===== src/rtl/max_pool_2x2_if.sv =====
// rtl/max_pool_2x2_if.sv - sample stream bundle for the 2x2 max-pool stage
interface max_pool_2x2_if #(
  parameter int N = 3
);
  logic [N-1:0] d_in;
  logic         en_in;
  logic [N-1:0] d_out;
  logic         en_out;
  logic         frame_end;

  modport master (
    output d_in, en_in,
    input  d_out, en_out, frame_end
  );

  modport slave (
    input  d_in, en_in,
    output d_out, en_out, frame_end
  );
endinterface


===== src/rtl/max_pool_2x2.sv =====
// rtl/max_pool_2x2.sv - 2x2 stride-2 signed max pooling over a raster-ordered feature map
// Even rows park horizontal pair maxima in a line buffer; odd rows finish each window.
module max_pool_2x2 #(
  parameter int N     = 3,
  parameter int IMG_W = 8,
  parameter int IMG_H = 8
) (
  input  logic          clk,
  input  logic          rst,
  max_pool_2x2_if.slave bus
);
  localparam int CW = $clog2(IMG_W);
  localparam int RW = $clog2(IMG_H);
  localparam int LD = IMG_W / 2;
  localparam int IW = (LD > 1) ? $clog2(LD) : 1;

  logic [CW-1:0]         r_col;
  logic [RW-1:0]         r_row;
  logic signed [N-1:0]   r_pair;
  logic signed [N-1:0]   r_d_out;
  logic                  r_en_out;
  logic                  r_frame_end;
  logic signed [N-1:0]   r_lbuf [LD];

  logic signed [N-1:0]   w_d_in;
  logic signed [N-1:0]   w_hmax;
  logic signed [N-1:0]   w_vmax;
  logic [IW-1:0]         w_idx;
  logic                  w_col_last;
  logic                  w_row_last;

  function automatic logic signed [N-1:0] smax(input logic signed [N-1:0] a,
                                               input logic signed [N-1:0] b);
    return (a > b) ? a : b;
  endfunction

  assign w_d_in     = $signed(bus.d_in);
  assign w_idx      = IW'(r_col >> 1);
  assign w_hmax     = smax(r_pair, w_d_in);
  assign w_vmax     = smax(r_lbuf[w_idx], w_hmax);
  assign w_col_last = (r_col == CW'(IMG_W - 1));
  assign w_row_last = (r_row == RW'(IMG_H - 1));

  // Line buffer is never reset: every entry is written on an even row before it is read.
  always_ff @(posedge clk) begin
    if (!rst && bus.en_in && r_col[0] && !r_row[0]) begin
      r_lbuf[w_idx] <= w_hmax;
    end
  end

  always_ff @(posedge clk) begin
    if (rst) begin
      r_col       <= '0;
      r_row       <= '0;
      r_pair      <= '0;
      r_d_out     <= '0;
      r_en_out    <= 1'b0;
      r_frame_end <= 1'b0;
    end else begin
      r_en_out    <= 1'b0;
      r_frame_end <= 1'b0;
      if (bus.en_in) begin
        if (!r_col[0]) begin
          r_pair <= w_d_in;
        end else if (r_row[0]) begin
          r_d_out     <= w_vmax;
          r_en_out    <= 1'b1;
          r_frame_end <= w_col_last && w_row_last;
        end
        if (w_col_last) begin
          r_col <= '0;
          r_row <= w_row_last ? '0 : r_row + 1'b1;
        end else begin
          r_col <= r_col + 1'b1;
        end
      end
    end
  end

  assign bus.d_out     = r_d_out;
  assign bus.en_out    = r_en_out;
  assign bus.frame_end = r_frame_end;
endmodule


===== src/flat_wrapper.sv =====
// flat-port wrapper written by rule: the top's interface ports become plain ports
module max_pool_2x2_flat 
#(
  parameter int N     = 3,
  parameter int IMG_W = 8,
  parameter int IMG_H = 8
)
  (clk, rst, bus_d_in, bus_en_in, bus_d_out, bus_en_out, bus_frame_end);
  max_pool_2x2_if #(.N(N)) bus_i ();
  input  logic clk;
  input  logic rst;
  input wire logic [$bits(bus_i.d_in)-1:0] bus_d_in;
  input wire logic [$bits(bus_i.en_in)-1:0] bus_en_in;
  output wire logic [$bits(bus_i.d_out)-1:0] bus_d_out;
  output wire logic [$bits(bus_i.en_out)-1:0] bus_en_out;
  output wire logic [$bits(bus_i.frame_end)-1:0] bus_frame_end;
  assign bus_i.d_in = bus_d_in;
  assign bus_i.en_in = bus_en_in;
  assign bus_d_out = bus_i.d_out;
  assign bus_en_out = bus_i.en_out;
  assign bus_frame_end = bus_i.frame_end;
  max_pool_2x2 #(.N(N), .IMG_W(IMG_W), .IMG_H(IMG_H)) u_core (.clk(clk), .rst(rst), .bus(bus_i));
endmodule

===== config.mk =====
export PLATFORM = asap7
export DESIGN_NAME = max_pool_2x2_flat
export DESIGN_NICKNAME = d
export VERILOG_FILES = /design/src/rtl/max_pool_2x2_if.sv /design/src/rtl/max_pool_2x2.sv /design/src/flat_wrapper.sv
export SDC_FILE = /design/constraint.sdc
export NUM_CORES = 1
export LEC_CHECK = 0
export BUFFER_PORTS_ARGS = -buffer_cell BUFx4_ASAP7_75t_R
export CAP_MARGIN = 0
export CORE_MARGIN = 1
export CORE_UTILIZATION = 63
export CORNER = TC
export CTS_CLUSTER_SIZE = 40
export DETAILED_ROUTE_END_ITERATION = 6
export PLACE_DENSITY = 0.85
export RECOVER_POWER = 50
export SYNTH_ARGS = -nofsm -noshare
export SYNTH_HDL_FRONTEND = slang
export SYNTH_SLANG_ARGS = --single-unit

===== constraint.sdc =====
# times in ps, capacitances in fF
create_clock -name clk -period 410 [get_ports clk]
set_input_delay 102.5 -clock clk [delete_from_list [all_inputs] [get_ports clk]]
set_output_delay 102.5 -clock clk [all_outputs]
set_load 2 [all_outputs]

* Yosys cells after proc, flatten, opt, wreduce, memory -nomap -nowiden
Memory sizes are Yosys's and may differ from the RTL's. A register that Yosys moved wholly into a read port is not among the register bits.
Index checks and enable logic that the tools add are counted.
** Word-level totals
- Word-level logic and storage cells :: 36
- Input port bits :: 6
- Memory bits (read-only) :: 0
- RAM bits :: 12
- Memories :: 1
- Bits in latches :: 0
- Register bits :: 14
- Output and inout port bits :: 5
** Operators by class
- Bitwise operators :: 3
- Equal/unequal tests :: 2
- Div/mod/pow operators :: 0
- Shift operators :: 0
- $mul :: 0
- $add $sub $neg :: 2
- Multiplexer cells :: 9
- Reduce and logical (&&, ||, !) cells :: 11
- $lt $le $gt $ge :: 2
** Memory list
- u_core.r_lbuf :: words 4, bits a word 3, read ports 1, clocked after Yosys merged registers in 1, wr ports 1, RTL line max_pool_2x2.sv:23 : logic signed [N-1:0] r_lbuf [LD];
** Operators by type and width (count)
- 3-bit two-way mux :: 4
- 3-bit by 1-bit adder with 3-bit output, second input constant :: 2
- 3-bit equality test, second input constant :: 2
- 3-bit > comparator :: 2
- 1-bit logical AND :: 4
- 2-bit two-way mux :: 2
- 2-bit AND reduction :: 2
- 4-bit OR reduction :: 1
- 1-bit two-way mux :: 3
- 1-bit NOT :: 3
- 3-bit AND reduction :: 1
- 3-bit OR reduction :: 1
- 1-bit logical NOT :: 2

* Logic depth before layout (Yosys ltp)
Gate-level depths: netlist (run 1).
- Depth in word-level cells :: 6
- Depth in mapped cells :: 7
- Gate-level depth less buffers :: 6

* Worst setup path before layout (run 1)
OpenSTA, ideal clock, no wires.
- Path type :: input -> register
- Start point :: input bus_en_in
- End point :: register u_core.r_row[2]
- Data required time :: 392.8 ps
- Stages :: 6
- Path buffers :: 1
- Slack :: 122.7 ps
- Data arrival time :: 270.1 ps
- Cell sequence :: BUFx2 > NAND2x1 > OR3x1 > OR3x1 > XOR2x2 > AND2x2
** Between the ends
- Longest elaborated chain between the ends :: 1
** RTL lines
- start: declaration :: RTL line flat_wrapper.sv:13 : input wire logic [$bits(bus_i.en_in)-1:0] bus_en_in;
- 2-bit AND reduction (no source line)
- end signal: assignment :: RTL line max_pool_2x2.sv:72 : r_row <= w_row_last ? '0 : r_row + 1'b1;
- end: declaration :: RTL line max_pool_2x2.sv:18 : logic [RW-1:0] r_row;
Every way passes these cells.
A chain may end at the register's enable or synchronous reset.

==> results by group, run 1 <==
Die
  – Initial Util: 0.6602
  – Die Ht: 7.610 µm
  – Die area: 57.91 µm²
  – I/O Pins: 11
  – Row cnt: 20
  – Core Region: 30.03 µm²
  – Chip width: 7.610 µm

Worst setup path
  – Buf+Inv Stages, Crit Path: 0
  – CP max-delay cell: DFFHQNx1
  – Critical path's largest stage delay: 101 ps
  – CP Cell Sequence: NAND2x1, OA211x2, OR4x1, AND4x2, AO221x1, OA211x2
  – Max FO, Critical Path: 12
  – Worst Path Required: 461 ps
  – Most used cell, CP: OA211x2
  – Crit path arrival time: 335 ps
  – Worst path top cell family by delay: compound AO/OA/AOI/OAI gates
  – R2R Setup Slk: 126 ps
  – Worst r2r dst: u_core.bus.d_out[0]
  – Critical setup path kind: reg2reg
  – CP startpoint kind: flop
  – Worst r2r path cells: 6
  – Crit end category: flop

Placement
  – Final GP Congestion: 0.4904
  – Hpwl dp: 235.9 µm
  – Port buffer count: 10
  – Placed inst area: 21.58 µm²

Pwr
  – Flop pwr share: 0.590
  – Internal: 0.1183 mW
  – Net Sw Power: 0.04657 mW
  – Pwr dens: 7565 nW/µm²
  – Maximum VDD drop: 4642 µV
  – Combinational Power Share: 0.232
  – Sw Ratio: 0.2824
  – Leakage power: 18.71 nW
  – Clock power share: 0.178

STA
  – Fmax achieved: 3515 MHz
  – Final setup fails: 0
  – Minimum clock period after layout: 284.5 ps
  – Period utilization: 0.6938
  – RSZ-0062 raised after global routing: no
  – Skew final: 4.441 ps
  – Slew @ Worst Pin: 100.9 ps
  – Max transition margin: 0.6848
  – Slew Limit Fails: 0
  – Final hold violation count: 0
  – Final setup TNS: 0 ps

CTS
  – CTS tree: built
  – Post-CTS setup buffer count: 0
  – Cts hold-fix bufs: 0
  – Post-CTS Resized: 0
  – Clock Pin Slew Worst Setup and Hold Paths: 42 ps
  – H-tree levels: 1
  – Clock buffer count from CTS: 3
  – Skew-Pair Late Insertion Delay: 50 ps
  – Clock sinks: 28
  – CTS Root Buffer Type: BUFx2
  – Clk buf depth: 2

Synthesis
  – Syn Area/Cell: 0.1247 µm²
  – Syn Inst Count: 159
  – Post-synthesis register bit count: 28
  – Synth warn: 1
  – Async SR Flop Fraction: 0
  – Mapped Nets: 165
  – Yosys cell types: 22
  – Post-synthesis sequential area ratio: 0.4118
  – Mapped cell area: 19.83 µm²
  – Ys flop type: DFFHQNx1

Worst hold path
  – Hold Crit Class: reg2reg
  – HP Start: u_core.r_lbuf[3][1]
  – Hold path depth: 2
  – WHS Endpoint: u_core.r_lbuf[3][1]

Cells and area
  – Layout Nets: 175
  – Design Area, Final: 21.80 µm²
  – Diode count: 0
  – Area Growth Syn to Fin: 9.925%
  – Share of cells above drive strength 1: 0.2695

Routing
  – Routed vias: 1309
  – M4 wire length: 19 µm
  – Iter 0 DRT Violations: 30
  – M2 wire length: 116 µm
  – Number of nets with antenna violations after routing: 0
  – Post-route DRC: 0
  – Routed wire per std cell: 1.425 µm
  – Drt total wl: 295 µm
  – WL M3: 152 µm
  – DR pass1 iterations: 3
  – Routed vias/inst: 6.324

GRT
  – Global route overflow: 0
  – Vias in the first global route: 1218
  – Tot GR Track Use: 0.06608
  – First-pass GRT wire length: 509 µm
  – Largest net degree at the start of global routing: 15

Outcome
  – Status: finished clean

Flow run
  – Max-cap viol count: 0
power groups by stage:
stage	Clock, mW	Combinational, mW	Sequential [mW]
6_report	0.0293	0.0383	0.0973
5_1_grt	0.0313	0.0404	0.0978
4_1_cts	0.0296	0.0382	0.0973
3_5_place_dp	0	0.0380	0.101
3_3_place_gp	0	0.0370	0.101
2_1_floorplan	0	0.0342	0.100
sequential cells by signal, indices dropped and copies added (netlist names), named ones only:
| name | cells |
|---|---|
| u_core.bus.d_out | 3 |
| u_core.r_row | 3 |
| u_core.bus.en_out | 1 |
| u_core.r_col | 3 |
| u_core.bus.frame_end | 1 |
| u_core.r_pair | 3 |
| u_core.r_lbuf | 12 |
Yosys cell counts, types with 3 or more instances:
cell,count,area share
OAI21x1,3,0.018
AND2x2,4,0.018
NOR2x1,15,0.066
NAND2x1,19,0.084
OR4x1,4,0.021
AND5x1,3,0.018
OA21x2,7,0.036
BUFx2,4,0.015
DFFHQNx1,28,0.41
OR2x2,7,0.031
OA211x2,11,0.065
INVx1,22,0.049
AND3x1,5,0.022
OR3x1,8,0.035
AO21x1,10,0.044
through the flow:
| stage | worst slack [ps] | hold WS [ps] | utilization | total power, mW | instances |
|---|---|---|---|---|---|
| floorplan | 122.7 | 64.30 | - | 0.1344 | 159 |
| global placement | 96.35 | 66.61 | 0.7184 | 0.1379 | 204 |
| detailed placement | 94.98 | 65.78 | 0.7184 | 0.1390 | 204 |
| CTS | 127.0 | 64.88 | 0.7257 | 0.1652 | 207 |
| global route | 117.0 | 64.96 | 0.7257 | 0.1695 | 207 |
| finish | 125.5 | 65.01 | 0.7257 | 0.1649 | 207 |
layout by cell type, fill, tap and decap left out:
cell and count:
INVx1 22, AND5x1 3, AND2x2 4, AOI22x1 2, AO211x2 1, OR2x2 7
AO21x1 10, OA211x2 11, AND3x1 5, NOR2x1 15, OAI21x1 3, NAND2x1 19
DFFHQNx1 28, BUFx2 3, AND4x2 1, OA21x2 7, BUFx4 10, XOR2x2 1
AOI21x1 1, OR3x1 8, AO221x1 2, OR4x1 4
final cells by class:
class / count / area [µm²]
Multi-Input combinational cell: 104 / 10.26
Fill cell: 164 / 8.238
Sequential cell: 28 / 8.165
Tap cell: 40 / 1.166
Timing Repair Buffer: 10 / 1.021
Inverter: 22 / 0.9623
Clock buffer: 3 / 0.2187
routing by layer:
| layer | global-route usage | vias up | share of wire |
|---|---|---|---|
| M7 | 0 | - | 0 |
| M6 | 0 | 0 | 0 |
| M5 | 0.01948 | 0 | 0.020 |
| M4 | 0.01625 | 7 | 0.064 |
| M3 | 0.1395 | 53 | 0.52 |
| M2 | 0.1468 | 696 | 0.39 |
| M1 | - | 553 | - |
logic make-up after synthesis:
group | share of synthesized area
and+or+nand+nor | 0.3000
AOI/OAI and AO/OA | 0.2096
xor gates and xnor gates | 0.008088
DFF | 0.4118
buffers and inverters | 0.07059
worst max-delay path by stage:
stage                     slack, ps                   to  cells after the start
after floorplan                 123      u_core.r_row[2]                      6
after global placement           96  u_core.bus.d_out[0]                      7
after detailed placement         95  u_core.r_lbuf[2][2]                      5
after CTS                       127  u_core.bus.d_out[1]                      6
after global routing            117  u_core.bus.d_out[0]                      6
final                           126  u_core.bus.d_out[0]                      6
worst register-to-register path: cells and delay by family (launching register included):
family          cells  stage delay [ps]
flops               1              101
simple gates        3               77
compound gates      3              108
(Power assumes the default switching activity.)
==> run 2: changes to the inputs <==
Settings changed: ABC_AREA set to 1, CORE_UTILIZATION 63 to 54, PLACE_DENSITY 0.85 to 0.77.
Clock period 410 ps to 260 ps, I/O delays scaled along.
==> results by group, run 2 <==
Die
  – Chip width: 8.332 µm (was 7.610 µm)
  – Initial Util: 0.5566 (was 0.6602)
  – Die area: 69.42 µm² (was 57.91 µm²)
  – Core Region: 38.90 µm² (was 30.03 µm²)
  – I/O Pins: 11 (unchanged)
  – Die Ht: 8.332 µm (was 7.610 µm)
  – Row cnt: 23 (was 20)

Synthesis
  – Synth warn: 1 (unchanged)
  – Dominant cells by area after synthesis: DFFHQNx1 38%, NAND2x1 9.3%, NOR2x1 7.7% (was DFFHQNx1 41%, NAND2x1 8.4%, NOR2x1 6.6%)
  – Most frequent cell after synthesis: DFFHQNx1 (unchanged)
  – Synth area leader: DFFHQNx1 (unchanged)
  – Syn Inst Count: 178 (was 159)
  – Yosys cell types: 23 (was 22)
  – Post-synthesis sequential area ratio: 0.3771 (was 0.4118)
  – Top cell type's share of synthesized area: 0.3771 (was 0.4118)
  – Ys flop type: DFFHQNx1 (unchanged)
  – Syn Area/Cell: 0.1216 µm² (was 0.1247 µm²)
  – Commonest cells in the netlist: 28 x DFFHQNx1, 26 x INVx1, 23 x NAND2x1 (was 28 x DFFHQNx1, 22 x INVx1, 19 x NAND2x1)
  – Mapped cell area: 21.65 µm² (was 19.83 µm²)
  – Post-synthesis register bit count: 28 (unchanged)
  – Mapped Nets: 184 (was 165)
  – Async SR Flop Fraction: 0 (unchanged)

Cells and area
  – Diode count: 0 (unchanged)
  – Most frequent cells in the layout: 27 x DFFHQNx1, 26 x INVx1, 22 x NAND2x1, 21 x BUFx3, 19 x NOR2x1 (was 28 x DFFHQNx1, 22 x INVx1, 19 x NAND2x1, 15 x NOR2x1, 11 x OA211x2)
  – Area Growth Syn to Fin: 21.42% (was 9.925%)
  – Commonest non-fill, non-tap cell in the layout: DFFHQNx1 (unchanged)
  – Largest Register: u_core.r_lbuf (unchanged)
  – Max FFs per register: 12 (unchanged)
  – Design Area, Final: 26.29 µm² (was 21.80 µm²)
  – Layout Nets: 221 (was 175)
  – Final Util: 0.6758 (was 0.7257)
  – Share of cells above drive strength 1: 0.2897 (was 0.2695)

GRT
  – Largest net degree at the start of global routing: 17 (was 15)
  – Vias in the first global route: 1462 (was 1218)
  – First-pass GRT wire length: 628 µm (was 509 µm)
  – Tot GR Track Use: 0.06999 (was 0.06608)
  – Global route overflow: 0 (unchanged)

STA
  – Slew @ Worst Pin: 55.44 ps (was 100.9 ps)
  – Period utilization: 1.034 (was 0.6938)
  – Setup ws final: -8.802 ps (was 125.5 ps)
  – Final setup fails: 2 (was 0)
  – Slew Limit Fails: 0 (unchanged)
  – RSZ-0062 raised after global routing: yes (was no)
  – Minimum clock period after layout: 268.8 ps (was 284.5 ps)
  – Max transition margin: 0.8268 (was 0.6848)
  – Fmax achieved: 3720 MHz (was 3515 MHz)
  – Skew final: 4.999 ps (was 4.441 ps)
  – WHS: 24.21 ps (was 65.01 ps)
  – Final hold violation count: 0 (unchanged)

Worst hold path
  – Hold Crit Class: in2reg (was reg2reg)
  – HP Start: rst (was u_core.r_lbuf[3][1])

Placement
  – Port buffer count: 10 (unchanged)
  – Final GP Congestion: 0.5355 (was 0.4904)
  – Hpwl dp: 302.1 µm (was 235.9 µm)
  – Placed inst area: 25.86 µm² (was 21.58 µm²)

Routing
  – M4 wire length: 27 µm (was 19 µm)
  – Iter 0 DRT Violations: 15 (was 30)
  – Post-route DRC: 0 (unchanged)
  – Number of nets with antenna violations after routing: 0 (unchanged)
  – Routed vias: 1547 (was 1309)
  – Routed vias/inst: 5.950 (was 6.324)
  – Drt total wl: 363 µm (was 295 µm)
  – Routed wire per std cell: 1.396 µm (was 1.425 µm)
  – WL M3: 189 µm (was 152 µm)
  – DR pass1 iterations: 2 (was 3)
  – M2 wire length: 136 µm (was 116 µm)

CTS
  – Clock buffer count from CTS: 3 (unchanged)
  – H-tree levels: 1 (unchanged)
  – CTS Root Buffer Type: BUFx2 (unchanged)
  – Clock sinks: 28 (unchanged)
  – Clk buf depth: 2 (unchanged)
  – CTS tree: built (unchanged)
  – Cts hold-fix bufs: 0 (unchanged)
  – Skew-Pair Late Insertion Delay: 52 ps (was 50 ps)
  – Clock Pin Slew Worst Setup and Hold Paths: 47 ps (was 42 ps)

Pwr
  – Pwr dens: 11360 nW/µm² (was 7565 nW/µm²)
  – Leakage power: 23.72 nW (was 18.71 nW)
  – Maximum VDD drop: 4583 µV (was 4642 µV)

Worst setup path
  – Worst r2r dst: u_core.bus.d_out[0] (unchanged)
  – Crit path arrival time: 308 ps (was 335 ps)
  – Worst Path Required: 299 ps (was 461 ps)
  – Buf+Inv Stages, Crit Path: 0 (unchanged)
  – Critical R2R Launch: u_core.r_pair[1]
  – Critical setup path kind: reg2reg (unchanged)
  – CP startpoint kind: flop (unchanged)
  – Crit end category: flop (unchanged)
  – CP Cell Sequence: AND2x4, NOR2x1, AOI21x1, NAND2x1, NAND2x1, AOI21x1, AOI21x1, AOI21x1, NAND2x1, AOI21x1 (was NAND2x1, OA211x2, OR4x1, AND4x2, AO221x1, OA211x2)
  – Critical path's largest stage delay: 82 ps (was 101 ps)
  – R2R Setup Slk: -9 ps (was 126 ps)
  – CP Depth: 10 (was 6)
  – Max FO, Critical Path: 5 (was 12)
  – CP max-delay cell: DFFHQNx2 (was DFFHQNx1)
  – CP startpoint: u_core.r_pair[1]
  – Worst path top cell family by delay: simple AND/OR/NAND/NOR gates (was compound AO/OA/AOI/OAI gates)
  – Worst r2r path cells: 10 (was 6)
  – CP endpoint: u_core.bus.d_out[0] (unchanged)
  – Most used cell, CP: AOI21x1 (was OA211x2)

Outcome
  – Status: finished with violations (was finished clean)
  – Failing checks: negative setup slack

Flow run
  – Max-cap viol count: 0 (unchanged)
run 2: worst min-delay path by stage:
stage                                     end  slack [ps]  cells past startpoint
after CTS                 u_core.bus.d_out[0]          23                      2
final                     u_core.bus.d_out[1]          24                      2
after global routing      u_core.bus.d_out[0]          20                      2
after detailed placement      u_core.r_row[2]          64                      1
after global placement        u_core.r_row[2]          63                      1
after floorplan           u_core.bus.d_out[0]          60                      1
run 2: where the power goes:
group | total [mW] | switching [mW] | internal, mW
clock network | 0.0522 | 0.0385 | 0.0137
logic | 0.0921 | 0.0490 | 0.0431
registers | 0.154 | 0.00957 | 0.145
total | 0.299 | 0.0970 | 0.202
run 2: cell type report:
class	count	area, µm²
fill	201	12.61
multi-input combinational	118	11.81
sequential	28	8.179
timing repair buffer	35	3.295
inverter	29	1.371
tap	46	1.341
clock buffer	3	0.2187
clock inverter	1	0.07290
run 2: timing repair:
action                     in CTS  in global routing
resized for setup               1                  1
setup endpoints to repair       2                  4
pin swaps                       0                  3
setup buffers                   1                  0
run 2: through the flow:
step	TNS, ps	power [mW]	std cells	worst slack, ps
after floorplan	0	0.2297	178	7.387
after global placement	-45.79	0.2493	255	-17.99
after detailed placement	-65.44	0.2512	255	-23.44
after CTS	-12.95	0.2995	260	-8.619
after global routing	-37.17	0.3086	260	-19.15
final	-14.17	0.2986	260	-8.802
run 2: logic make-up after synthesis:
logic type	count (synthesis)	share of synthesized area
flops	28	0.3771
buf+inv	32	0.08013
simple gates	67	0.2835
compound gates	51	0.2593
run 2: per-layer routing:
layer | vias up | share of wire | GRT usage
M7 | - | 0 | 0
M6 | 0 | 0 | 0
M5 | 0 | 0.025 | 0.02097
M4 | 13 | 0.074 | 0.01573
M3 | 63 | 0.52 | 0.1458
M2 | 823 | 0.37 | 0.1565
M1 | 648 | - | -
run 2: worst reg2reg max path, delay by kind of cell (launching register included):
kind | cells | stage delay (ps)
compound gates | 5 | 80
flops | 1 | 82
simple gates | 5 | 93
==> run 3: changes to the inputs <==
Settings changed: CORE_UTILIZATION 54 to 56, CTS_BUF_LIST set to BUFx4_ASAP7_75t_R, PLACE_DENSITY 0.77 to 0.79.
==> results by group, run 3 (same netlist as run 2, synthesis figures left out) <==
Outcome
  – Status: finished with violations (unchanged)
  – Failing checks: negative setup slack (unchanged)

Pwr
  – Power after layout: 0.3053 mW (was 0.2986 mW)
  – Pwr dens: 11720 nW/µm² (was 11360 nW/µm²)
  – Maximum VDD drop: 4451 µV (was 4583 µV)
  – Leakage power: 23.38 nW (was 23.72 nW)

Cells and area
  – Register area: 8.165 µm² (was 8.179 µm²)
  – Final Util: 0.7125 (was 0.6758)
  – Share of cells above drive strength 1: 0.2736 (was 0.2897)
  – Diode count: 0 (unchanged)
  – Largest Register: u_core.r_lbuf (unchanged)
  – Fill count: 194 (was 201)
  – Commonest non-fill, non-tap cell in the layout: DFFHQNx1 (unchanged)
  – Most frequent cells in the layout: 28 x DFFHQNx1, 26 x INVx1, 23 x NAND2x1, 19 x NOR2x1, 19 x BUFx3 (was 27 x DFFHQNx1, 26 x INVx1, 22 x NAND2x1, 21 x BUFx3, 19 x NOR2x1)
  – Max FFs per register: 12 (unchanged)
  – Layout Nets: 219 (was 221)
  – Area of the multi-input gates: 11.75 µm² (was 11.81 µm²)
  – Area Growth Syn to Fin: 20.34% (was 21.42%)

Worst setup path
  – Worst path top cell family by delay: simple AND/OR/NAND/NOR gates (unchanged)
  – Crit end category: flop (unchanged)
  – Worst Path Required: 306 ps (was 299 ps)
  – CP max-delay cell: DFFHQNx1 (was DFFHQNx2)
  – Buf+Inv Stages, Crit Path: 0 (unchanged)
  – CP startpoint kind: flop (unchanged)
  – Max FO, Critical Path: 4 (was 5)
  – CP Depth: 10 (unchanged)
  – Crit path arrival time: 309 ps (was 308 ps)
  – Most used cell, CP: OAI21x1 (was AOI21x1)
  – Worst r2r path cells: 10 (unchanged)
  – CP Cell Sequence: NAND2x1, OAI21x1, OAI21x1, NOR2x1, OAI21x1, AND2x2, OAI21x1, NAND2x1, NAND2x1, AOI21x1 (was AND2x4, NOR2x1, AOI21x1, NAND2x1, NAND2x1, AOI21x1, AOI21x1, AOI21x1, NAND2x1, AOI21x1)
  – Critical setup path kind: reg2reg (unchanged)
  – Critical path's largest stage delay: 71 ps (was 82 ps)

CTS
  – Cts hold-fix bufs: 0 (unchanged)
  – H-tree levels: 1 (unchanged)
  – Clock sinks: 28 (unchanged)
  – CTS Root Buffer Type: BUFx4 (was BUFx2)
  – Clock buffer count from CTS: 3 (unchanged)
  – Skew-Pair Late Insertion Delay: 56 ps (was 52 ps)
  – CTS tree: built (unchanged)
  – Clk buf depth: 2 (unchanged)
  – Clock Pin Slew Worst Setup and Hold Paths: 30 ps (was 47 ps)
  – Post-CTS Resized: 0 (was 1)

STA
  – Minimum clock period after layout: 263.5 ps (was 268.8 ps)
  – Slew @ Worst Pin: 56.59 ps (was 55.44 ps)
  – Slew Limit Fails: 0 (unchanged)
  – Final hold violation count: 0 (unchanged)
  – RSZ-0062 raised after global routing: yes (unchanged)
  – Fmax achieved: 3795 MHz (was 3720 MHz)
  – Period utilization: 1.013 (was 1.034)
  – Final setup fails: 2 (unchanged)
  – Max transition margin: 0.8232 (was 0.8268)
  – Skew final: 4.277 ps (was 4.999 ps)
  – Setup ws final: -3.494 ps (was -8.802 ps)

Worst hold path
  – Hold Crit Class: in2reg (unchanged)
  – Hold path depth: 2 (unchanged)

Routing
  – Routed vias: 1493 (was 1547)
  – Routed vias/inst: 5.832 (was 5.950)
  – Drt total wl: 339 µm (was 363 µm)
  – Number of nets with antenna violations after routing: 0 (unchanged)
  – Post-route DRC: 0 (unchanged)
  – DR pass1 iterations: 2 (unchanged)
  – Routed wire per std cell: 1.324 µm (was 1.396 µm)
  – Iter 0 DRT Violations: 13 (was 15)

Placement
  – Hpwl dp: 287.3 µm (was 302.1 µm)
  – Port buffer count: 10 (unchanged)
  – Final GP Congestion: 0.5353 (was 0.5355)

GRT
  – Tot GR Track Use: 0.06820 (was 0.06999)
  – Vias in the first global route: 1501 (was 1462)
  – Largest net degree at the start of global routing: 16 (was 17)
  – Global route overflow: 0 (unchanged)
  – First-pass GRT wire length: 602 µm (was 628 µm)

Die
  – Die area: 67.52 µm² (was 69.42 µm²)
  – Chip width: 8.217 µm (was 8.332 µm)
  – Initial Util: 0.5921 (was 0.5566)
  – Row cnt: 22 (was 23)
  – I/O Pins: 11 (unchanged)
  – Die Ht: 8.217 µm (was 8.332 µm)
  – Core Region: 36.57 µm² (was 38.90 µm²)

Flow run
  – Max-cap viol count: 0 (unchanged)
## run 3: power breakdown
| group | switching (mW) | internal, mW |
|---|---|---|
| clock | 0.0371 | 0.0222 |
| combinational | 0.0481 | 0.0435 |
| sequential | 0.00935 | 0.145 |
| total | 0.0945 | 0.211 |
## run 3: area by class of cell
cell class / instances / area share
Clock inverter: 1 / 0.002238
Multi-Input combinational cell: 118 / 0.4510
Tap cell: 44 / 0.04924
Timing Repair Buffer: 33 / 0.1198
Sequential cell: 28 / 0.3134
Clock buffer: 3 / 0.01175
Inverter: 29 / 0.05260
## run 3: layer usage
metal,global-route usage,up-vias,wire [µm]
M1,-,644,-
M2,0.1561,792,144
M3,0.1430,46,170
M4,0.01474,11,17
M5,0.01611,0,6
M6,0,0,0
M7,0,-,0
## run 3: final timing paths
check                   startpoint  slack [ps]                   to
hold reg to reg    u_core.r_row[2]          66      u_core.r_row[2]
setup reg to reg  u_core.r_pair[1]          -3  u_core.bus.d_out[1]
hold / removal                 rst          26  u_core.bus.d_out[0]
setup / recovery  u_core.r_pair[1]          -3  u_core.bus.d_out[1]
## run 3: repair_timing
action | 4_1_cts | 5_1_grt
pin swaps | 7 | 0
endpoints found under the setup margin | 2 | 2
hold endpoints to repair | 0 | 0
setup buffers | 1 | 0
## run 3: metrics by stage
stage	hold slack, ps	worst slack (ps)	setup TNS [ps]	instances	area (µm²)
2_1_floorplan	59.71	7.387	0	178	21.65
3_3_place_gp	62.94	-17.85	-42.83	251	25.63
3_5_place_dp	65.14	-22.10	-53.96	251	25.63
4_1_cts	25.38	-1.360	-2.112	256	26.08
5_1_grt	26.45	-13.43	-26.16	256	26.05
6_report	25.56	-3.494	-6.071	256	26.05
